$ cat src/rtl/pipe_ctrl_chain_pkg.sv
// Shared control-path types for the pipeline register chain.
// Default payload packs the Execute->Memory control bits; a bubble is all-zero.
package pipe_pkg;

    typedef struct packed {
        logic       RegWrite;
        logic [1:0] ResultSrc;
        logic       MemWrite;
    } ctrl_em_t;

    localparam int       CTRL_EM_W      = $bits(ctrl_em_t);
    localparam ctrl_em_t CTRL_BUBBLE    = '0;
    localparam int       PIPE_MAX_DEPTH = 8;

endpackage

$ cat src/rtl/pipe_ctrl_chain_stage.sv
// One control register stage: flush beats stall beats shift, 1-cycle latency.
// Stall holds contents; flush loads {0, BUBBLE_VAL}. Also exposes its next-state valid.
module pipe_ctrl_stage
    import pipe_pkg::*;
#(
    parameter int               WIDTH      = CTRL_EM_W,
    parameter logic [WIDTH-1:0] BUBBLE_VAL = WIDTH'(CTRL_BUBBLE)
) (
    input  logic             i_Clk,
    input  logic             i_Reset,
    input  logic             i_PrevValid,
    input  logic [WIDTH-1:0] i_PrevData,
    input  logic             i_Stall,
    input  logic             i_Flush,
    output logic             o_Valid,
    output logic             o_ValidD,
    output logic [WIDTH-1:0] o_Data
);

    logic             valid_q, valid_d;
    logic [WIDTH-1:0] data_q,  data_d;

    always_comb begin
        valid_d = i_PrevValid;
        data_d  = i_PrevData;
        if (i_Flush) begin
            valid_d = 1'b0;
            data_d  = BUBBLE_VAL;
        end else if (i_Stall) begin
            valid_d = valid_q;
            data_d  = data_q;
        end
    end

    always_ff @(posedge i_Clk or negedge i_Reset) begin
        if (!i_Reset) begin
            valid_q <= 1'b0;
            data_q  <= BUBBLE_VAL;
        end else begin
            valid_q <= valid_d;
            data_q  <= data_d;
        end
    end

    assign o_Valid  = valid_q;
    assign o_ValidD = valid_d;
    assign o_Data   = data_q;

endmodule

$ cat src/rtl/pipe_ctrl_chain.sv
// DEPTH-stage control pipeline with global stall, per-stage flush and registered occupancy;
// DEPTH-cycle latency, stall freezes all stages. PIPE_CTRL_PERF_EN adds stall/flush counters.
module pipe_ctrl_chain
    import pipe_pkg::*;
#(
    parameter int               WIDTH      = CTRL_EM_W,
    parameter int               DEPTH      = 2,
    parameter logic [WIDTH-1:0] BUBBLE_VAL = WIDTH'(CTRL_BUBBLE)
) (
    input  logic                       i_Clk,
    input  logic                       i_Reset,
    input  logic [WIDTH-1:0]           i_Data,
    input  logic                       i_Valid,
    input  logic                       i_Stall,
    input  logic [DEPTH-1:0]           i_Flush,
    output logic [WIDTH-1:0]           o_Data,
    output logic                       o_Valid,
    output logic [DEPTH-1:0]           o_StageValid,
    output logic [$clog2(DEPTH+1)-1:0] o_Occupancy
`ifdef PIPE_CTRL_PERF_EN
    ,
    input  logic                       i_PerfClr,
    output logic [31:0]                o_StallCnt,
    output logic [31:0]                o_FlushCnt
`endif
);

    localparam int OCC_W = $clog2(DEPTH+1);

    if (DEPTH < 1 || DEPTH > PIPE_MAX_DEPTH) begin : g_bad_depth
        $error("pipe_ctrl_chain: DEPTH out of range 1..8");
    end

    logic [DEPTH-1:0] vld_q;
    logic [DEPTH-1:0] vld_d;
    logic [WIDTH-1:0] dat_q [DEPTH];

    for (genvar k = 0; k < DEPTH; k++) begin : g_stage
        logic             prev_vld;
        logic [WIDTH-1:0] prev_dat;

        if (k == 0) begin : g_head
            assign prev_vld = i_Valid;
            assign prev_dat = i_Data;
        end else begin : g_link
            assign prev_vld = vld_q[k-1];
            assign prev_dat = dat_q[k-1];
        end

        pipe_ctrl_stage #(
            .WIDTH      (WIDTH),
            .BUBBLE_VAL (BUBBLE_VAL)
        ) u_stage (
            .i_Clk       (i_Clk),
            .i_Reset     (i_Reset),
            .i_PrevValid (prev_vld),
            .i_PrevData  (prev_dat),
            .i_Stall     (i_Stall),
            .i_Flush     (i_Flush[k]),
            .o_Valid     (vld_q[k]),
            .o_ValidD    (vld_d[k]),
            .o_Data      (dat_q[k])
        );
    end

    // Count the stages' next-state valids so the registered count tracks o_StageValid exactly.
    logic [OCC_W-1:0] occ_q, occ_d;

    always_comb begin
        occ_d = '0;
        for (int k = 0; k < DEPTH; k++) begin
            occ_d = occ_d + OCC_W'(vld_d[k]);
        end
    end

    always_ff @(posedge i_Clk or negedge i_Reset) begin
        if (!i_Reset) begin
            occ_q <= '0;
        end else begin
            occ_q <= occ_d;
        end
    end

    assign o_Data       = dat_q[DEPTH-1];
    assign o_Valid      = vld_q[DEPTH-1];
    assign o_StageValid = vld_q;
    assign o_Occupancy  = occ_q;

`ifdef PIPE_CTRL_PERF_EN
    logic [31:0] stall_cnt_q, stall_cnt_d;
    logic [31:0] flush_cnt_q, flush_cnt_d;

    always_comb begin
        stall_cnt_d = stall_cnt_q;
        flush_cnt_d = flush_cnt_q;
        if (i_PerfClr) begin
            stall_cnt_d = '0;
            flush_cnt_d = '0;
        end else begin
            if (i_Stall && vld_q[DEPTH-1] && (stall_cnt_q != '1)) begin
                stall_cnt_d = stall_cnt_q + 32'd1;
            end
            if ((|(i_Flush & vld_q)) && (flush_cnt_q != '1)) begin
                flush_cnt_d = flush_cnt_q + 32'd1;
            end
        end
    end

    always_ff @(posedge i_Clk or negedge i_Reset) begin
        if (!i_Reset) begin
            stall_cnt_q <= '0;
            flush_cnt_q <= '0;
        end else begin
            stall_cnt_q <= stall_cnt_d;
            flush_cnt_q <= flush_cnt_d;
        end
    end

    assign o_StallCnt = stall_cnt_q;
    assign o_FlushCnt = flush_cnt_q;
`endif

endmodule

$ cat config.mk
export PLATFORM = ihp-sg13g2
export DESIGN_NAME = pipe_ctrl_chain
export DESIGN_NICKNAME = d
export VERILOG_FILES = /design/src/rtl/pipe_ctrl_chain_pkg.sv /design/src/rtl/pipe_ctrl_chain_stage.sv /design/src/rtl/pipe_ctrl_chain.sv
export SDC_FILE = /design/constraint.sdc
export NUM_CORES = 1
export LEC_CHECK = 0
export BUFFER_PORTS_ARGS = -buffer_cell sg13g2_buf_2
export CAP_MARGIN = 40
export CORE_AREA = 20 20 83 86
export DETAILED_ROUTE_END_ITERATION = 6
export DIE_AREA = 0 0 103 106
export PLACE_DENSITY = 0.46
export SETUP_SLACK_MARGIN = 0.15
export SLEW_MARGIN = 10
export SYNTH_ARGS = -nofsm -noshare
export SYNTH_HDL_FRONTEND = slang
export SYNTH_SLANG_ARGS = --single-unit
$ cat constraint.sdc
create_clock -name i_Clk -period 1.15 [get_ports i_Clk]
set_input_delay 0.115 -clock i_Clk [delete_from_list [all_inputs] [get_ports i_Clk]]
set_output_delay 0.115 -clock i_Clk [all_outputs]
set_load 0.1 [all_outputs]
==> results_dict.tcl <==
set metrics [dict create \
    status "finished, final reports clean" \
    floorplan.tapcells 0 \
    floorplan.die_area_um2 10920 \
    holdCritStartpoint "i_Flush[0]" \
    critPathCaptureType "output port" \
    rows 16 \
    worst-r2r-setup-slack_ns 0.42 \
    boundaryPins 19 \
    timing_hold_violations_final 0 \
    drt_pass1_iterations 4 \
    power.static_leakage_nw 162.8 \
    cts_sinks 12 \
    yosys_most_used_dff "sg13g2_dfrbpq_1" \
    critPathKind "reg2out" \
    postCtsResizedCells 0 \
    fmax_ghz 1.306 \
    powerDensity_nw_per_um2 688.3 \
    io_buffers 18 \
    first_global_vias 495 \
    grt_pass1_wl_mm 3.160 \
    htreeDepth 1 \
    r2r-start "g_stage[1].u_stage.o_Valid" \
    cts_max_path_buffers 2 \
    ys_seq_elements 12 \
    global_route.overflow_total 0 \
    max_cap_viol_count 0 \
    postLayoutCellArea_um2 1198 \
    grt_max_degree 9 \
    r2r_end "o_Occupancy[0]" \
    clock-root-buffer "sg13g2_buf_2" \
    drt-vias-per-instance 5.543 \
    crit_family "flip-flops" \
    timing.hold.worst_endpoint "g_stage[0].u_stage.o_Data[2]" \
    numCtsBuffers 3 \
    synthesis.instances 58 \
    place.detailed.hpwl_mm 1.530 \
    postSynthNetCount 68 \
    drv_slew 0 \
    groute.usage.overall_pct 2.726 \
    gp_congestion 0.4821 \
    biggest_cell_delay_along_the_critical_path_ns 0.24 \
    post_synth.cell_area_avg_um2 17.52 \
    die_width_um 103 \
    placed_area_um2 1170 \
    crit_path_max_fanout 5 \
    synth.distinct_cells 13 \
    register_area_share_after_synthesis_pct 57.86 \
    worst_ir_drop_vdd_v 0.002829 \
    initial_core_util_pct 26.92 \
    yosys-top-cells-area "sg13g2_dfrbpq_1, sg13g2_a21oi_1, sg13g2_nand2b_1" \
    num_antenna_cells 0 \
    unrepaired_setup_endpoints_after_global_routing "false" \
    synth_largest_type_area_fraction_pct 57.86 \
    worst-path-buf-inv 1 \
    postCtsSetupRepairBufs 0 \
    maxSlewHeadroom_pct 91.33 \
    final.period_utilization_pct 66.56 \
    synth.largest_area_cell "sg13g2_dfrbpq_1" \
    nets 93 \
    final_layout_size_suffix_gt1_share_pct 27.16 \
    hold-path-cell-count 2 \
    drt-wirelength-per-cell_um 23.81 \
    worst_slew_pin_slew_ns 0.2174 \
    clk_pin_slew_worst_paths_ns 0.07 \
    yosysWarnings 1 \
    hold_path_class "in2reg" \
    synth.cell_area_um2 1016 \
    fin_worst_skew_ns 0.004705 \
    setup.worst_path.start_class "flop" \
    ff2ff_path_depth 4 \
    number_of_antenna_violations_at_the_first_check_in_global_routing 0 \
    core_region_area_um2 3774 \
    fin_crit_ns 0.7654 \
    die_h_um 106 \
    synthesis_to_layout_area_growth_pct 17.86 \
    drv_fanout 0 \
    cts_hold_buffers 0 \
    vias 449 \
    instances_no_fill 81 \
    drt_iter0_drc 26 \
    worstPathCellList "buf_2" \
    totalNegativeSetupSlack_ns 0 \
    slowest_stage "sg13g2_dfrbpq_1" \
    report.final.setup_viol 0 \
    place.detailed.instances 78 \
    filler_cell_count 265 \
    cts_tree "done" \
    cp.arrival_ns 0.65 \
    data_required_critical_path_ns 1.03 \
    remaining_drc_errors 0 \
    clk_latency_ns 0.17 \
    synthTopCellsByCount "sg13g2_a21oi_1, sg13g2_dfrbpq_1, sg13g2_nand2_1, sg13g2_nand2b_1, sg13g2_o21ai_1" \
    antenna_left 0 \
    finish.utilization_pct 31.73 \
    routed_wl_mm 1.929 \
    power_w 0.0008243 \
]
-- area by class of cell --
type	instances	area [µm²]	share of cell area, %
Timing Repair Buffer	24	206.8	17.27
Multi-Input combinational cell	42	375.6	31.36
Sequential cell	12	587.9	49.09
Clock buffer	3	27.22	2.273
-- per-layer routing --
metal	global-route usage, %	vias up	routed length, µm
Metal1	-	246	-
Metal2	6.575	197	949
Metal3	4.608	6	962
Metal4	0	0	16
Metal5	0	-	0
-- worst register-to-register path, stage delays in order, from the launching register on --
cell             delay (ns)
sg13g2_dfrbpq_1        0.23
sg13g2_nand2b_1        0.10
sg13g2_a21oi_1         0.07
sg13g2_o21ai_1         0.11
sg13g2_mux2_1          0.11
-- kinds of logic (layout without fill, tap and decap cells) --
| kind of cell | count (synthesis) | count (layout) | share of synthesized area [%] |
|---|---|---|---|
| AND/OR/NAND/NOR | 25 | 25 | 20.54 |
| AO/OA/AOI/OAI | 16 | 16 | 14.64 |
| flip-flops | 12 | 12 | 57.86 |
| buffers and inverters | 4 | 27 | 5.179 |
| multiplexers | 1 | 1 | 1.786 |
-- worst max-delay path by stage --
stage                                    start                            to  slack [ns]  cells past startpoint
detailed placement                     i_Stall  g_stage[0].u_stage.o_Data[3]        0.39                      5
floorplan           g_stage[1].u_stage.o_Valid               o_StageValid[1]        0.16                      1
global placement                       i_Stall  g_stage[1].u_stage.o_Data[2]        0.41                      5
finish              g_stage[0].u_stage.o_Valid               o_StageValid[0]        0.38                      1
CTS                 g_stage[0].u_stage.o_Valid               o_StageValid[0]        0.37                      1
global route        g_stage[1].u_stage.o_Valid                o_Occupancy[0]        0.32                      4
-- flip-flops by register name (all words and copies together), names as in the netlist --
name                     flops
o_Occupancy                  2
g_stage.u_stage.o_Valid      2
g_stage.u_stage.o_Data       8
-- stage by stage --
stage	hold slack (ns)	setup slack (ns)
finish	0.09932	0.3846
global route	0.09800	0.3240
CTS	0.1007	0.3700
detailed placement	0.2872	0.3933
global placement	0.2853	0.4056
floorplan	0.1677	0.1568
-- layout by cell type (no fill, tap or decap), drive strengths merged --
cell	instances
buf	27
nor2	2
a21o	1
mux2	1
a21oi	12
nand2	11
nand2b	11
dfrbpq	12
o21ai	3
or2	1
-- power breakdown --
group	total [W]	internal, W	switching, W
registers	0.000585	0.000579	0.00000586
logic	0.000101	0.0000321	0.0000685
clock network	0.000139	0.0000524	0.0000864
total	0.000824	0.000663	0.000161
(Power assumes the default switching activity.)
